<file path="src/rtl/lieat_bitcnt_pkg.sv">
// rtl/lieat_bitcnt_pkg.sv - shared op encodings and sizing helper for the bit-scan unit
// Contents:
//   bitcnt_op_t  2-bit operation code
//   BITCNT_*     operation encodings (CLZ, CTZ, CPOP, reserved)
//   cnt_width    width of a count able to hold 0..width inclusive
package lieat_bitcnt_pkg;

    typedef logic [1:0] bitcnt_op_t;

    localparam bitcnt_op_t BITCNT_CLZ  = 2'd0;
    localparam bitcnt_op_t BITCNT_CTZ  = 2'd1;
    localparam bitcnt_op_t BITCNT_CPOP = 2'd2;
    localparam bitcnt_op_t BITCNT_RSV  = 2'd3;

    function automatic int cnt_width(input int width);
        return $clog2(width) + 1;
    endfunction

endpackage

</file>
<file path="src/rtl/lieat_bitcnt_pipe_lzc_chunk.sv">
// rtl/lieat_bitcnt_pipe_lzc_chunk.sv - combinational per-slice zero flag, leading-zero count and popcount
// Module lieat_lzc_chunk
// Ports:
//   data_i  in   CHUNK-bit slice
//   zero_o  out  slice is all-zero
//   lzc_o   out  leading zeros from the slice MSB (CHUNK when all-zero)
//   pop_o   out  number of set bits in the slice
module lieat_lzc_chunk
    import lieat_bitcnt_pkg::*;
#(
    parameter int CHUNK = 8
) (
    input  logic [CHUNK-1:0]         data_i,
    output logic                     zero_o,
    output logic [$clog2(CHUNK):0]   lzc_o,
    output logic [$clog2(CHUNK):0]   pop_o
);

    localparam int LW = cnt_width(CHUNK);

    always_comb begin
        lzc_o = LW'(CHUNK);
        pop_o = '0;
        // Ascending scan: the highest set bit is the last one to write lzc_o.
        for (int i = 0; i < CHUNK; i++) begin
            if (data_i[i]) begin
                lzc_o = LW'(CHUNK - 1 - i);
            end
            pop_o = pop_o + LW'(data_i[i]);
        end
    end

    assign zero_o = ~|data_i;

endmodule

</file>
<file path="src/rtl/lieat_bitcnt_pipe.sv">
// rtl/lieat_bitcnt_pipe.sv - two-stage pipelined CLZ/CTZ/CPOP unit with valid/ready, tag and flush
// Ports:
//   clk, rst_n                 clock, asynchronous active-low reset
//   flush_i                    kill all in-flight operations
//   in_valid_i/in_ready_o      input handshake
//   in_data_i, in_op_i         operand and operation (0 CLZ, 1 CTZ, 2 CPOP, 3 reserved)
//   in_word_i                  operate on the low 32 bits (WIDTH=64 only)
//   in_tag_i                   opaque tag carried to the output
//   out_valid_o/out_ready_i    output handshake
//   out_cnt_o, out_zero_o      result count and effective-operand-zero flag
//   out_tag_o                  tag of the result
module lieat_bitcnt_pipe
    import lieat_bitcnt_pkg::*;
#(
    parameter int WIDTH = 32,
    parameter int CHUNK = 8,
    parameter int TAG_W = 6
) (
    input  logic                    clk,
    input  logic                    rst_n,
    input  logic                    flush_i,
    input  logic                    in_valid_i,
    output logic                    in_ready_o,
    input  logic [WIDTH-1:0]        in_data_i,
    input  logic [1:0]              in_op_i,
    input  logic                    in_word_i,
    input  logic [TAG_W-1:0]        in_tag_i,
    output logic                    out_valid_o,
    input  logic                    out_ready_i,
    output logic [$clog2(WIDTH):0]  out_cnt_o,
    output logic                    out_zero_o,
    output logic [TAG_W-1:0]        out_tag_o
);

    localparam int CW  = cnt_width(WIDTH);
    localparam int LW  = cnt_width(CHUNK);
    localparam int NCH = WIDTH / CHUNK;

    // Operand conditioning: CTZ is a CLZ of the bit-reversed operand, and the
    // effective operand is MSB-aligned so the slice scan always starts at the top.
    logic             is_ctz;
    logic             word_mode;
    logic [WIDTH-1:0] data_rev;
    logic [WIDTH-1:0] scan_data;

    assign is_ctz = (in_op_i == BITCNT_CTZ);

    always_comb begin
        for (int i = 0; i < WIDTH; i++) begin
            data_rev[i] = in_data_i[WIDTH-1-i];
        end
    end

    generate
        if (WIDTH == 64) begin : g_w64
            logic [31:0] lo_rev;
            always_comb begin
                for (int i = 0; i < 32; i++) begin
                    lo_rev[i] = in_data_i[31-i];
                end
            end
            assign word_mode = in_word_i;
            // W-mode places the low word in the top half; the zero padding below
            // adds nothing to popcounts and is never reached by a non-zero scan.
            assign scan_data = in_word_i ? {(is_ctz ? lo_rev : in_data_i[31:0]), 32'b0}
                                         : (is_ctz ? data_rev : in_data_i);
        end else begin : g_w32
            // W-mode is the full operand at 32 bits.
            assign word_mode = in_word_i & 1'b0;
            assign scan_data = is_ctz ? data_rev : in_data_i;
        end
    endgenerate

    logic [NCH-1:0] c_zero;
    logic [LW-1:0]  c_lzc [NCH];
    logic [LW-1:0]  c_pop [NCH];

    for (genvar g = 0; g < NCH; g++) begin : g_chunk
        lieat_lzc_chunk #(.CHUNK(CHUNK)) u_chunk (
            .data_i (scan_data[g*CHUNK +: CHUNK]),
            .zero_o (c_zero[g]),
            .lzc_o  (c_lzc[g]),
            .pop_o  (c_pop[g])
        );
    end

    // Handshake
    logic s1_valid_q, s1_valid_d;
    logic s2_valid_q, s2_valid_d;
    logic s1_adv, s2_adv, in_fire;

    assign s2_adv     = ~s2_valid_q | out_ready_i;
    assign s1_adv     = ~s1_valid_q | s2_adv;
    assign in_ready_o = s1_adv;
    assign in_fire    = in_valid_i & s1_adv & ~flush_i;

    // Stage 1 state
    logic [NCH-1:0]   s1_zero_q, s1_zero_d;
    logic [LW-1:0]    s1_lzc_q [NCH];
    logic [LW-1:0]    s1_lzc_d [NCH];
    logic [LW-1:0]    s1_pop_q [NCH];
    logic [LW-1:0]    s1_pop_d [NCH];
    bitcnt_op_t       s1_op_q, s1_op_d;
    logic             s1_word_q, s1_word_d;
    logic [TAG_W-1:0] s1_tag_q, s1_tag_d;

    always_comb begin
        s1_valid_d = s1_valid_q;
        s1_zero_d  = s1_zero_q;
        s1_lzc_d   = s1_lzc_q;
        s1_pop_d   = s1_pop_q;
        s1_op_d    = s1_op_q;
        s1_word_d  = s1_word_q;
        s1_tag_d   = s1_tag_q;
        if (s1_adv) begin
            s1_valid_d = in_fire;
        end
        if (in_fire) begin
            s1_zero_d = c_zero;
            s1_lzc_d  = c_lzc;
            s1_pop_d  = c_pop;
            s1_op_d   = in_op_i;
            s1_word_d = word_mode;
            s1_tag_d  = in_tag_i;
        end
        if (flush_i) begin
            s1_valid_d = 1'b0;
        end
    end

    // Stage 2 reduction across slices
    logic [CW-1:0] lz_cnt;
    logic [CW-1:0] pop_sum;

    always_comb begin
        lz_cnt  = s1_word_q ? CW'(32) : CW'(WIDTH);
        pop_sum = '0;
        // Ascending scan: the highest non-zero slice is the last one to write lz_cnt.
        for (int i = 0; i < NCH; i++) begin
            pop_sum = pop_sum + CW'(s1_pop_q[i]);
            if (!s1_zero_q[i]) begin
                lz_cnt = CW'((NCH - 1 - i) * CHUNK) + CW'(s1_lzc_q[i]);
            end
        end
    end

    logic [CW-1:0]    s2_cnt_q, s2_cnt_d;
    logic             s2_zero_q, s2_zero_d;
    logic [TAG_W-1:0] s2_tag_q, s2_tag_d;

    always_comb begin
        s2_valid_d = s2_valid_q;
        s2_cnt_d   = s2_cnt_q;
        s2_zero_d  = s2_zero_q;
        s2_tag_d   = s2_tag_q;
        if (s2_adv) begin
            s2_valid_d = s1_valid_q;
            if (s1_valid_q) begin
                s2_zero_d = &s1_zero_q;
                s2_tag_d  = s1_tag_q;
                case (s1_op_q)
                    BITCNT_CLZ, BITCNT_CTZ: s2_cnt_d = lz_cnt;
                    BITCNT_CPOP:            s2_cnt_d = pop_sum;
                    default:                s2_cnt_d = '0;
                endcase
            end
        end
        if (flush_i) begin
            s2_valid_d = 1'b0;
        end
    end

    always_ff @(posedge clk or negedge rst_n) begin
        if (!rst_n) begin
            s1_valid_q <= 1'b0;
            s1_zero_q  <= '0;
            s1_op_q    <= BITCNT_CLZ;
            s1_word_q  <= 1'b0;
            s1_tag_q   <= '0;
            for (int i = 0; i < NCH; i++) begin
                s1_lzc_q[i] <= '0;
                s1_pop_q[i] <= '0;
            end
            s2_valid_q <= 1'b0;
            s2_cnt_q   <= '0;
            s2_zero_q  <= 1'b0;
            s2_tag_q   <= '0;
        end else begin
            s1_valid_q <= s1_valid_d;
            s1_zero_q  <= s1_zero_d;
            s1_lzc_q   <= s1_lzc_d;
            s1_pop_q   <= s1_pop_d;
            s1_op_q    <= s1_op_d;
            s1_word_q  <= s1_word_d;
            s1_tag_q   <= s1_tag_d;
            s2_valid_q <= s2_valid_d;
            s2_cnt_q   <= s2_cnt_d;
            s2_zero_q  <= s2_zero_d;
            s2_tag_q   <= s2_tag_d;
        end
    end

    assign out_valid_o = s2_valid_q;
    assign out_cnt_o   = s2_cnt_q;
    assign out_zero_o  = s2_zero_q;
    assign out_tag_o   = s2_tag_q;

endmodule

</file>
<file path="config.mk">
export PLATFORM = ihp-sg13g2
export DESIGN_NAME = lieat_bitcnt_pipe
export DESIGN_NICKNAME = d
export VERILOG_FILES = /design/src/rtl/lieat_bitcnt_pkg.sv /design/src/rtl/lieat_bitcnt_pipe_lzc_chunk.sv /design/src/rtl/lieat_bitcnt_pipe.sv
export SDC_FILE = /design/constraint.sdc
export NUM_CORES = 1
export LEC_CHECK = 0
export ABC_AREA = 1
export BUFFER_PORTS_ARGS = -buffer_cell sg13g2_buf_2
export CAP_MARGIN = 20
export CORE_MARGIN = 25
export CORE_UTILIZATION = 55
export DETAILED_ROUTE_END_ITERATION = 10
export PLACE_DENSITY = 0.75
export SKIP_LAST_GASP = 1
export SYNTH_ARGS = -nofsm -noshare
export SYNTH_HDL_FRONTEND = slang
export SYNTH_SLANG_ARGS = --single-unit
</file>
<file path="constraint.sdc">
create_clock -name clk -period 3.5 [get_ports clk]
set_input_delay 0.525 -clock clk [delete_from_list [all_inputs] [get_ports clk]]
set_output_delay 0.525 -clock clk [all_outputs]
set_load 0.01 [all_outputs]
</file>
After elaboration in Yosys (flattened, before gate mapping):

Index checks and enable logic that the tools add are counted.

* word-level logic and storage cells: 116
* bits of input ports: 46
* output and inout bits: 15
* register bits: 59

* reductions and logical operators: 14
* bitwise gates (word level): 7
* multiplexer cells: 42
* add/sub/neg operators: 34
* equality and inequality tests: 3

Operators with widths (count)
* two-way mux 4 bit: 32
* adder 4 x 1 -> 4 bit: 24
* two-way mux 32 bit: 1
* OR reduction 8 bit: 4
* two-way mux 6 bit: 4
* adder 5 x 4 -> 6 bit (first input constant): 2
* one-hot mux 6 bit (2 select lines): 1
* adder 1 x 1 -> 2 bit: 4
* adder 5 x 4 -> 6 bit: 1
* adder 6 x 4 -> 6 bit: 1
* adder 4 x 4 -> 5 bit: 1
* adder 4 x 4 -> 5 bit (first input constant): 1
* == test 2 x 1 -> 1 bit (second input constant): 2
* zero test 1 bit: 4
* two-way mux 1 bit: 4
* AND reduction 4 bit: 1
* nonzero test 2 bit: 2
* NOT 1 bit: 3
* AND 1 bit: 2
* == test 2 bit (second input constant): 1
* zero test 2 bit: 1
* OR 1 bit: 2
* AND reduction 2 bit: 1
* OR reduction 2 bit: 1

Logic depth before layout (Yosys ltp):

Gate-level depths: netlist of run 1.

* depth after elaboration: 10
* mapped depth: 20
* mapped depth without buffers: 18

By module:

Synthesis of run 1 repeated with hierarchy kept, for this count alone.

* cells, all modules: 610
* area, all modules: 7780.0 um^2

Modules (own cells, without submodules)
* lieat_bitcnt_pipe: area each 5813.2 um^2, times used 1, cells an instance 402, seq. area each 2890.3 um^2
* lieat_lzc_chunk: area each 491.7 um^2, times used 4, cells an instance 52, seq. area each 0.0 um^2

Worst setup path before layout of run 1:

OpenSTA, ideal clock, no wires.

* path kind: input port to flip-flop
* start point: in in_op_i[0]
* end point: reg s1_pop_q[10] (netlist bit)
* buffers on the path: 3
* data arrival time: 1.797 ns
* setup slack: 1.585 ns
* stages: 17
* data required time: 3.383 ns
* setup time: 0.117 ns
* path through: buf_16 nand2_2 buf_8 buf_8 o21ai_1 inv_2 nand3_1 nand2_2 nand2_2 nand3_1 nand2_1 nand2_2 a21oi_1 a21oi_2 o21ai_1 nand2_2 nand2_1

* word-level cells in the longest chain between the ends: 9

Ends and longest elaborated chain
* start: declaration: RTL line lieat_bitcnt_pipe.sv:25 `input logic [1:0] in_op_i,`
* == test 2 x 1 -> 1 bit *: RTL line lieat_bitcnt_pipe.sv:46 `assign is_ctz = (in_op_i == BITCNT_CTZ);`
* two-way mux 32 bit *: RTL line lieat_bitcnt_pipe.sv:70 `assign scan_data = is_ctz ? data_rev : in_data_i;`
* adder 1 x 1 -> 2 bit: RTL line lieat_bitcnt_pipe_lzc_chunk.sv:29 `pop_o = pop_o + LW'(data_i[i]);`
* adder 4 x 1 -> 4 bit (5 in a row): RTL line lieat_bitcnt_pipe_lzc_chunk.sv:29
* adder 4 x 1 -> 4 bit *: RTL line lieat_bitcnt_pipe_lzc_chunk.sv:29
* end signal: assignment: RTL line lieat_bitcnt_pipe.sv:192 `s1_pop_q <= s1_pop_d;`
* end: declaration: RTL line lieat_bitcnt_pipe.sv:101 `logic [LW-1:0] s1_pop_q [NCH];`

Every way passes the cells marked *; elsewhere a longest branch is shown, timed or not.
A chain may end at the register's enable or synchronous reset.

Worst setup path in the final report of run 1:

* start point: in in_op_i[1]
* end point: reg s1_pop_q[10] (netlist bit)

The elaborated chain is that of the path after synthesis.

==> results by group, run 1 <==
Run status
  • Status: finished, final reports clean

Global route
  • Vias in the first global route: around 4.0k
  • GRT Util Overall: 0.0687
  • Global-route wire length before repair: about 23 mm
  • Grt ovf: 0
  • Largest net degree at the start of global routing: 9
  • Initial antenna violation count: 0

Clock network
  • Htree depth: 3
  • Longest Clk Path Bufs: 2
  • Post-CTS setup buffers: 0
  • Skew-Pair Late Insertion Delay: 0.24 ns
  • CTS Hold Bufs: 0
  • CTS Buf Count: 9
  • Root buffer cell: buf_4
  • # clock sinks: 55
  • Resize count post-CTS: 0
  • CTS tree: done
  • Clk slew on worst S/H paths: ~0.050 ns

Timing
  • Worst Clk Skew: about 0.003 ns
  • Final hold vios: 0
  • Fin crit period: approximately 2.3 ns
  • Rel. slew slack: 0.865
  • Slew Limit Fails: 0
  • RSZ-0062 raised after global routing: false
  • Max-fanout violation count: 0
  • Final setup vio count: 0
  • TNS Setup: 0 ns
  • Slew @ Worst Pin: 0.338 ns
  • Achievable Freq: between 400 and 500 MHz
  • Fin crit share: 0.657

Detailed routing
  • Starting DRT DRC Count: roughly 240
  • DRT antenna net count: 0
  • Wire length on Metal2: approximately 7.5 mm
  • First drt pass iteration count: 4
  • Drt total wl: approximately 14 mm
  • Via Count: between 4k and 5k
  • Metal3 WL: ~6.4 mm
  • Via-per-instance ratio: 5.74
  • Metal4 wire length: roughly 310 um
  • Number of remaining DRC errors: 0
  • Avg WL per Cell: ~20 um

Yosys
  • Most instantiated cells after synthesis: nand2_1, inv_1, o21ai_1, dfrbpq_1, nand3_1
  • Most frequent cell after synthesis: nand2_1
  • Synth Warn #: 1
  • Syn Std Cell Area: approximately 7600 um2
  • Synthesized area per cell: about 12 um2
  • Cells after Synth: 620
  • Synth area leaders: dfrbpq_1, nand2_1, o21ai_1
  • Synthesized flop and latch total: 55
  • Register area share after synthesis: 0.357
  • Cell taking the most area after synthesis: dfrbpq_1
  • Syn Nets: ~670
  • Main synth FF type: dfrbpq_1
  • Yosys cell types: 30
  • Post-synth top area share: 0.357

Setup path
  • Critical path peak fanout: 8
  • CP Capture Type: register
  • Worst Path Arrival: 2.42 ns
  • Worst path required time: roughly 3.6 ns
  • Crit Path Class: input pin to register
  • Critical path launch point type: input pin

Place
  • Detailed Place HPWL: between 10 and 15 mm
  • DP Cell Count: 690
  • Final RePlAce weighted congestion: around 0.54
  • PortBufs: 59

Worst hold path
  • Type of the tightest min-delay check: register to register

Floorplanning
  • Initial Util: 0.571
  • Die Span X: 167 um
  • I/O pins: between 60 and 70
  • Std-Cell Rows: 30
  • Die ar.: approximately 28,000 um2
  • Die Height: 167 um
  • CORE AREA: about 13,000 um2
  • Tapcell count: 0

Layout
  • Final Core Density: 0.620
  • Proportion of layout cells with a drive suffix above 1: 0.139
  • Register Area: 2690 um2
  • Area of the multi-input gates: between 4000 and 5000 um2
  • Antenna diodes: 0
  • Synth-to-layout area growth: 8.60%
  • Final non-filler cell total: 700
  • Nets: ~750
  • FILL cells: roughly 750

Pwr
  • Max VDD drop: roughly 0.0043 V
  • Pwr/cell area: 233 nW/um2
  • Leakage power: between 0.3 and 0.4 uW

Job
  • Max cap viols: 0
[report_power, final]
part	internal, uW	switching, uW
registers	983	46.7
logic	281	376
clock network	95.6	126
total	1360	549
[final timing paths]
check                                  start  cells after the start            to  slack (ns)
worst max-delay path              in_op_i[1]                     20  s1_pop_q[10]        1.20
worst min-delay path            out_tag_o[1]                      2  out_tag_o[1]        0.29
worst max register to register   out_valid_o                     10   s1_lzc_q[2]        1.77
worst min register to register  out_tag_o[1]                      2  out_tag_o[1]        0.29
max in group asynchronous              rst_n                      4  out_cnt_o[4]        2.23
min in group asynchronous              rst_n                      1    s1_op_q[0]        0.51
[cell usage in the layout (no fill, tap or decap)]
cell type | synthesis | final
mux2_1 | 4 | 4
nor3_1 | 15 | 15
nor2b_2 | 1 | 1
buf_1 | 9 | 29
xor2_1 | 3 | 3
nor3_2 | 2 | 2
nor2_1 | 30 | 30
nand3_1 | 52 | 52
o21ai_1 | 72 | 72
and2_1 | 2 | 2
inv_1 | 88 | 89
buf_2 | 5 | 60
nor2_2 | 1 | 1
nand2_2 | 16 | 16
nand2_1 | 136 | 136
nand3b_1 | 1 | 1
nor2b_1 | 17 | 17
nand2b_1 | 14 | 14
a21oi_1 | 50 | 50
nor4_1 | 1 | 1
xnor2_1 | 25 | 25
a21oi_2 | 4 | 4
inv_2 | 2 | 2
dfrbpq_1 | 55 | 55
a21o_1 | 4 | 4
buf_4 | 1 | 9
inv_4 | 2 | 2
a22oi_1 | 4 | 4
[final cells by class]
class / instances / share of cell area
inverters: 92 / 0.0628
repair buffers: 89 / 0.0920
clock buffers: 9 / 0.0159
clock inverters: 1 / 0.000663
multi-input cells: 454 / 0.500
flip-flops and latches: 55 / 0.328
[flip-flops by register name (all words and copies together) (netlist names)]
| signal | count |
|---|---|
| s1_pop_q | 16 |
| s1_lzc_q | 12 |
| out_cnt_o | 6 |
| out_tag_o | 6 |
| s1_tag_q | 6 |
| s1_zero_q | 4 |
| s1_op_q | 2 |
| out_valid_o | 1 |
| out_zero_o | 1 |
| s1_valid_q | 1 |
[per-layer routing]
layer / global-route usage / vias to the layer above / share of wire
Metal4: 0 / 2 / 0.022
Metal1: - / 2190 / -
Metal2: 0.170 / 1759 / 0.53
Metal3: 0.111 / 67 / 0.45
Metal5: 0 / - / 0.00021
[cells by family (layout without fill, tap and decap cells)]
group | after synthesis | count (layout) | share of synthesized area
AOI/OAI and AO/OA | 134 | 134 | 0.167
muxes | 4 | 4 | 0.00961
and+or+nand+nor | 288 | 288 | 0.313
xor gates and xnor gates | 28 | 28 | 0.0538
buffers and inverters | 111 | 191 | 0.100
DFF | 55 | 55 | 0.357
[per-stage QoR]
step / setup WS, ns / power, uW / hold WS (ns) / area, um2
6_report: 1.20 / 1910 / 0.292 / 8200
3_3_place_gp: 1.06 / 1670 / 0.276 / 8070
5_1_grt: 0.912 / 2030 / 0.317 / 8200
4_1_cts: 1.24 / 1920 / 0.295 / 8200
3_5_place_dp: 0.986 / 1700 / 0.280 / 8070
2_1_floorplan: 1.59 / 1540 / 0.268 / 7560
[worst max-delay path, stage by stage]
cell,delay (ns)
buf_2,0.09
inv_4,0.03
nand2_2,0.06
buf_1,0.17
buf_1,0.18
buf_1,0.17
nand2_1,0.07
nand2_1,0.06
nand2_1,0.13
nand2_1,0.09
nand2_1,0.11
nand3_1,0.07
nand3_1,0.13
nand2_1,0.08
nand2_2,0.06
a21oi_1,0.11
a21oi_2,0.08
o21ai_1,0.13
nand2_2,0.07
nand2_1,0.03
No activity file was read; power rests on OpenSTA's default activity.
==> run 2, diff against run 1 <==
--- a/config.mk
+++ b/config.mk
@@ -9,9 +9,9 @@
 export BUFFER_PORTS_ARGS = -buffer_cell sg13g2_buf_2
 export CAP_MARGIN = 20
 export CORE_MARGIN = 25
-export CORE_UTILIZATION = 55
+export CORE_UTILIZATION = 53
 export DETAILED_ROUTE_END_ITERATION = 10
-export PLACE_DENSITY = 0.75
+export PLACE_DENSITY = 0.76
 export SKIP_LAST_GASP = 1
 export SYNTH_ARGS = -nofsm -noshare
 export SYNTH_HDL_FRONTEND = slang
==> constraint.sdc (replaced) <==
create_clock -name clk -period 1.9 [get_ports clk]
set_input_delay 0.285 -clock clk [delete_from_list [all_inputs] [get_ports clk]]
set_output_delay 0.285 -clock clk [all_outputs]
set_load 0.01 [all_outputs]
==> run 2 against run 1 <==
  * Global-route usage is 0.11 points higher
  * First-iteration DRC count is 9.5% higher
  * Worst setup slack worse by 1.0 ns
  * Design area is 4.3% higher
  * Clock skew is 0.0022 ns higher
  * Utilization is 0.45 points lower
  * Critical path depth stayed put
  * Worst hold slack worse by 0.12 ns
  * Wire length is 3.7% higher
  * Sequential share of layout area is 1.3 points lower
  * Flip-flop and latch count stayed put
  * Combinational power is 91% higher
  * Critical path type unchanged
==> results by group, run 2 (synthesis gave the netlist of run 1 again) <==
Clock network
  • CTS tree: done
  • # clock sinks: 55
  • Skew-Pair Late Insertion Delay: roughly 0.23 ns
  • Htree depth: 3
  • Root buffer cell: buf_4
  • CTS Hold Bufs: 0
  • CTS Buf Count: 9
  • Longest Clk Path Bufs: 2
  • Clk slew on worst S/H paths: approximately 0.050 ns

Floorplanning
  • CORE AREA: 13,900 um2
  • Die ar.: 28,700 um2
  • Std-Cell Rows: 31
  • Die Height: between 150 and 200 um
  • I/O pins: just over 60
  • Initial Util: 0.544
  • Tapcell count: 0
  • Die Span X: roughly 170 um

Pwr
  • Pwr Total: ~3600 uW
  • Max VDD drop: ~0.017 V
  • Leakage power: ~0.37 uW
  • Pwr/cell area: 415 nW/um2

Layout
  • Antenna diodes: 0
  • Nets: a little under 800
  • Register Area: roughly 2700 um2
  • Most common cell after layout, fill and taps aside: nand2_1
  • FILL cells: roughly 800
  • Largest registers: s1_pop_q x16, s1_lzc_q x12
  • Synth-to-layout area growth: 13.2%
  • Proportion of layout cells with a drive suffix above 1: 0.140
  • Final non-filler cell total: roughly 740
  • Area of the multi-input gates: a little over 4000 um2
  • Final std cell area, no fill: approximately 8600 um2
  • Top reg by flops: s1_pop_q
  • Number of flip-flops in the largest register: 16
  • Most frequent cells in the layout: nand2_1, inv_1, o21ai_1

Setup path
  • Crit Path Class: input pin to register
  • Worst Path Arrival: 1.83 ns
  • Slowest cell on crit path: buf_2
  • CP peak stage delay: 0.14 ns
  • CP delay by family, top: simple AND/OR/NAND/NOR gates
  • Critical path peak fanout: 8
  • CP Capture Type: register
  • Critical path launch point type: input pin
  • Most frequent CP cell: nand2_1
  • WP buf/inv: 3
  • Worst path required time: between 2 and 2.5 ns
  • Crit-path cells: buf_2 > inv_4 > nand2_2 > buf_2 > nand2_1 > nand2_1 > nand2_1 > nand2_1 > nand2_2 > nand2_1 > nand2_2 > nand3_1 > nand2_1 > nand2_1 > a21oi_1 > a21oi_2 > nor3_1 > nor2b_1 > nand2_1 > nand2_1

Global route
  • GRT Util Overall: 0.0698
  • Initial antenna violation count: 0
  • Metal3 usage: 0.108
  • Vias in the first global route: 4,200
  • Metal2 usage: 0.179
  • Global-route wire length before repair: 23.8 mm
  • Largest net degree at the start of global routing: 9
  • Grt ovf: 0
  • Metal4 usage: 0
  • Grt peak-use layer: Metal2

Place
  • Place WS: -0.0483 ns
  • Placed cell area: roughly 8400 um2
  • PortBufs: roughly 60
  • DP Cell Count: 730
  • Detailed Place HPWL: 12.5 mm
  • Final RePlAce weighted congestion: about 0.52

Detailed routing
  • Starting DRT DRC Count: between 200 and 300
  • Via Count: 4,275
  • Via-per-instance ratio: approximately 5.7
  • Avg WL per Cell: 19.8 um
  • DRT antenna net count: 0
  • First drt pass iteration count: 4
  • Number of remaining DRC errors: 0
  • Drt total wl: around 15 mm

Timing
  • Final setup vio count: 0
  • Final hold vios: 0
  • Fin crit period: 1.71 ns
  • Max-fanout violation count: 0
  • Rel. slew slack: 0.897
  • Hold slack: ~0.18 ns
  • Slew @ Worst Pin: roughly 0.26 ns
  • Worst Clk Skew: 0.00519 ns
  • Setup ws final: roughly 0.19 ns
  • Fin crit share: 0.901
  • Slew Limit Fails: 0
  • Achievable Freq: approximately 580 MHz

Worst hold path
  • Type of the tightest min-delay check: input pin to register

Run status
  • Status: finished, final reports clean

Job
  • Max cap viols: 0
==> run 2: cell count changes in the layout (fill, tap and decap cells not counted), sizes merged <==
| cell | change |
|---|---|
| buf | +44 |
==> run 2: cell type report <==
| cell class | instances | share of cell area |
|---|---|---|
| inverter | 92 | 0.0602 |
| clock buffer | 9 | 0.0153 |
| sequential | 55 | 0.315 |
| multi-input combinational | 454 | 0.480 |
| clock inverter | 1 | 0.000636 |
| timing repair buffer | 133 | 0.129 |
==> run 2: where the power goes <==
group	switching (uW)	internal (uW)
registers	79.2	1810
logic	716	539
clock network	229	176
total	1020	2530
==> run 2: through the flow <==
stage,util,setup TNS (ns)
floorplan,-,0
global route,0.616,-0.00169
finish,0.616,0
detailed placement,0.603,-0.235
global placement,0.603,0
CTS,0.613,0
==> run 2: final timing paths <==
| path | start | depth (start not counted) | end | slack, ns |
|---|---|---|---|---|
| worst min register to register | out_tag_o[0] | 2 | out_tag_o[0] | 0.29 |
| worst min-delay path | flush_i | 2 | s1_valid_q | 0.18 |
| worst max-delay path | in_op_i[1] | 20 | s1_pop_q[2] | 0.19 |
| worst max register to register | s1_pop_q[1] | 12 | out_cnt_o[4] | 0.27 |
| max in group asynchronous | rst_n | 3 | s1_pop_q[9] | 1.12 |
| min in group asynchronous | rst_n | 1 | s1_op_q[1] | 0.28 |
==> run 2: routing by layer <==
metal   wire length (um)  share of wire
Metal5                 0              0
Metal4               605          0.041
Metal3              6360           0.43
Metal2              7750           0.53
==> run 2: what timing repair did <==
item	in CTS	in global routing
resized for setup	0	3
setup endpoints to repair	0	3
setup buffers	0	4
==> run 3, diff against run 2 <==
--- a/config.mk
+++ b/config.mk
@@ -6,10 +6,11 @@
 export NUM_CORES = 1
 export LEC_CHECK = 0
 export ABC_AREA = 1
-export BUFFER_PORTS_ARGS = -buffer_cell sg13g2_buf_2
+export BUFFER_PORTS_ARGS = -buffer_cell sg13g2_buf_4
 export CAP_MARGIN = 20
 export CORE_MARGIN = 25
 export CORE_UTILIZATION = 53
+export CTS_CLUSTER_DIAMETER = 40
 export DETAILED_ROUTE_END_ITERATION = 10
 export PLACE_DENSITY = 0.76
 export SKIP_LAST_GASP = 1
==> run 3 against run 2 <==
  * Die area is the same
  * Critical path depth decreased by 4
  * Cell count down 0.81%
  * Wire length down 1.4%
  * Worst hold slack gained 0.0037 ns
  * Clock skew rose by 0.00072 ns
==> results by group, run 3 (synthesis gave the netlist of run 1 again) <==
Setup path
  • Worst Path Arrival: about 1.9 ns
  • R2r setup slk: between 0.2 and 0.3 ns
  • Critical path launch point type: input pin
  • FF-to-FF End: out_cnt_o[4]
  • Crit Path Class: input pin to register
  • CP Capture Type: register
  • Worst r2r src: s1_pop_q[1]
  • Critical path peak fanout: 7
  • Worst path required time: 2.01 ns
  • Worst Reg-to-Reg Cells: 12

Timing
  • Worst Clk Skew: just under 0.006 ns
  • Slew Limit Fails: 0
  • Fin crit share: 0.931
  • Final setup vio count: 0
  • Hold slack: 0.179 ns
  • Setup ws final: between 0.1 and 0.15 ns
  • Achievable Freq: between 500 and 600 MHz
  • RSZ-0062 raised after global routing: true
  • Max-fanout violation count: 0
  • Final hold vios: 0
  • TNS Setup: 0 ns
  • Slew @ Worst Pin: between 0.3 and 0.4 ns
  • Rel. slew slack: 0.880
  • Fin crit period: between 1.5 and 2 ns

Run status
  • Status: finished, final reports clean

Global route
  • Grt ovf: 0
  • Initial antenna violation count: 0
  • GRT Util Overall: 0.0692
  • Largest net degree at the start of global routing: 9
  • Global-route wire length before repair: roughly 24 mm
  • Vias in the first global route: around 4.1k

Pwr
  • Switch Pwr: between 1000 and 1500 uW
  • Clock power frac: 0.112
  • Logic pwr share: 0.361
  • Int Pwr: ~2600 uW
  • Leakage power: 0.355 uW
  • Max VDD drop: about 0.0072 V
  • Switch share: 0.285
  • Pwr/cell area: about 400 nW/um2
  • Sequential Power Share: 0.527

Layout
  • Nets: slightly below 800
  • Proportion of layout cells with a drive suffix above 1: 0.142
  • Synth-to-layout area growth: 16.9%
  • Final std cell area, no fill: 8830 um2
  • Antenna diodes: 0
  • Final non-filler cell total: about 740
  • Top reg by flops: s1_pop_q
  • Number of flip-flops in the largest register: 16
  • Largest registers: s1_pop_q x16, s1_lzc_q x12
  • Most frequent cells in the layout: nand2_1, inv_1, o21ai_1
  • Most common cell after layout, fill and taps aside: nand2_1

Clock network
  • CTS tree: done
  • Root buffer cell: buf_4
  • # clock sinks: 55
  • Skew-Pair Late Insertion Delay: approximately 0.23 ns
  • CTS Buf Count: 9
  • Clk slew on worst S/H paths: ~0.050 ns
  • Longest Clk Path Bufs: 2
  • Htree depth: 3

Worst hold path
  • WHS Path Cells: 2
  • Hold_sp: flush_i
  • Type of the tightest min-delay check: input pin to register
  • Hold endpoint: out_valid_o

Detailed routing
  • Number of remaining DRC errors: 0
  • DRT antenna net count: 0
  • Starting DRT DRC Count: slightly below 300
  • Via-per-instance ratio: around 5.7
  • First drt pass iteration count: 4
  • Via Count: roughly 4.2k
  • Avg WL per Cell: 19.7 um
  • Drt total wl: 14.5 mm

Place
  • Place WS: -0.0695 ns
  • Final RePlAce weighted congestion: 0.513
  • Detailed Place HPWL: around 12 mm
  • DP Cell Count: 724
  • Placed cell area: 8660 um2
  • PortBufs: a little under 60

Floorplanning
  • Std-Cell Rows: 31
  • Die ar.: roughly 29,000 um2
  • Tapcell count: 0
  • I/O pins: between 60 and 70
  • Die Span X: about 170 um
  • Die Height: around 170 um
  • Initial Util: 0.544
  • CORE AREA: approximately 14,000 um2

Job
  • Max cap viols: 0
-- run 3: changes by cell type in the layout (fill, tap and decap cells not counted), sizes merged --
cell / delta
buf: -6
-- run 3: worst max-delay path, cell delays in order --
cell and delay [ns]:
buf_4 0.07, inv_4 0.03, nand2_2 0.10, buf_2 0.13
buf_1 0.12, o21ai_1 0.17, buf_1 0.15, nand3_1 0.09
nand3_1 0.08, inv_1 0.04, a21oi_1 0.14, xnor2_1 0.14
buf_1 0.09, o21ai_1 0.11, nand2_1 0.10, nand2_1 0.04
-- run 3: worst max path at each step --
| stage | from | to | slack (ns) | depth (start not counted) |
|---|---|---|---|---|
| 6_report | in_op_i[1] | s1_pop_q[6] | 0.13 | 16 |
| 5_1_grt | in_op_i[1] | s1_pop_q[6] | -0.05 | 19 |
| 4_1_cts | in_op_i[1] | s1_pop_q[6] | 0.14 | 17 |
| 3_5_place_dp | in_op_i[1] | s1_pop_q[6] | -0.07 | 17 |
| 3_3_place_gp | in_op_i[0] | s1_pop_q[2] | 0.003 | 17 |
| 2_1_floorplan | in_op_i[0] | s1_pop_q[10] | 0.23 | 17 |
-- run 3: area by class of cell --
type,count,area (um2)
multi-input combinational,454,4110
sequential,55,2690
fill,797,5060
inverter,92,515
clock buffer,9,131
timing repair buffer,127,1380
clock inverter,1,5.44
-- run 3: power groups by stage --
stage          clock, uW  sequential (uW)  combinational (uW)
2_1_floorplan          0             1900                 940
3_3_place_gp           0             1910                1240
3_5_place_dp           0             1920                1280
4_1_cts              416             1900                1290
5_1_grt              451             1910                1450
6_report             405             1900                1300
-- run 3: per-layer routing --
metal   wire length [um]  track usage  up-vias
Metal5                12            0        -
Metal4               390     0.000945        2
Metal3              6450        0.108       76
Metal2              7660        0.176     1878
Metal1                 -            -     2279
-- run 3: what timing repair did --
item                       in CTS  in global routing
hold buffers                    0                  0
setup endpoints to repair       0                  4
setup buffers                   0                  4
gates resized for setup         0                  2
-- run 3: metrics by stage --
step	total power [uW]	utilization
floorplan	2840	-
global placement	3150	0.623
detailed placement	3190	0.623
CTS	3610	0.633
global route	3820	0.636
finish	3600	0.636
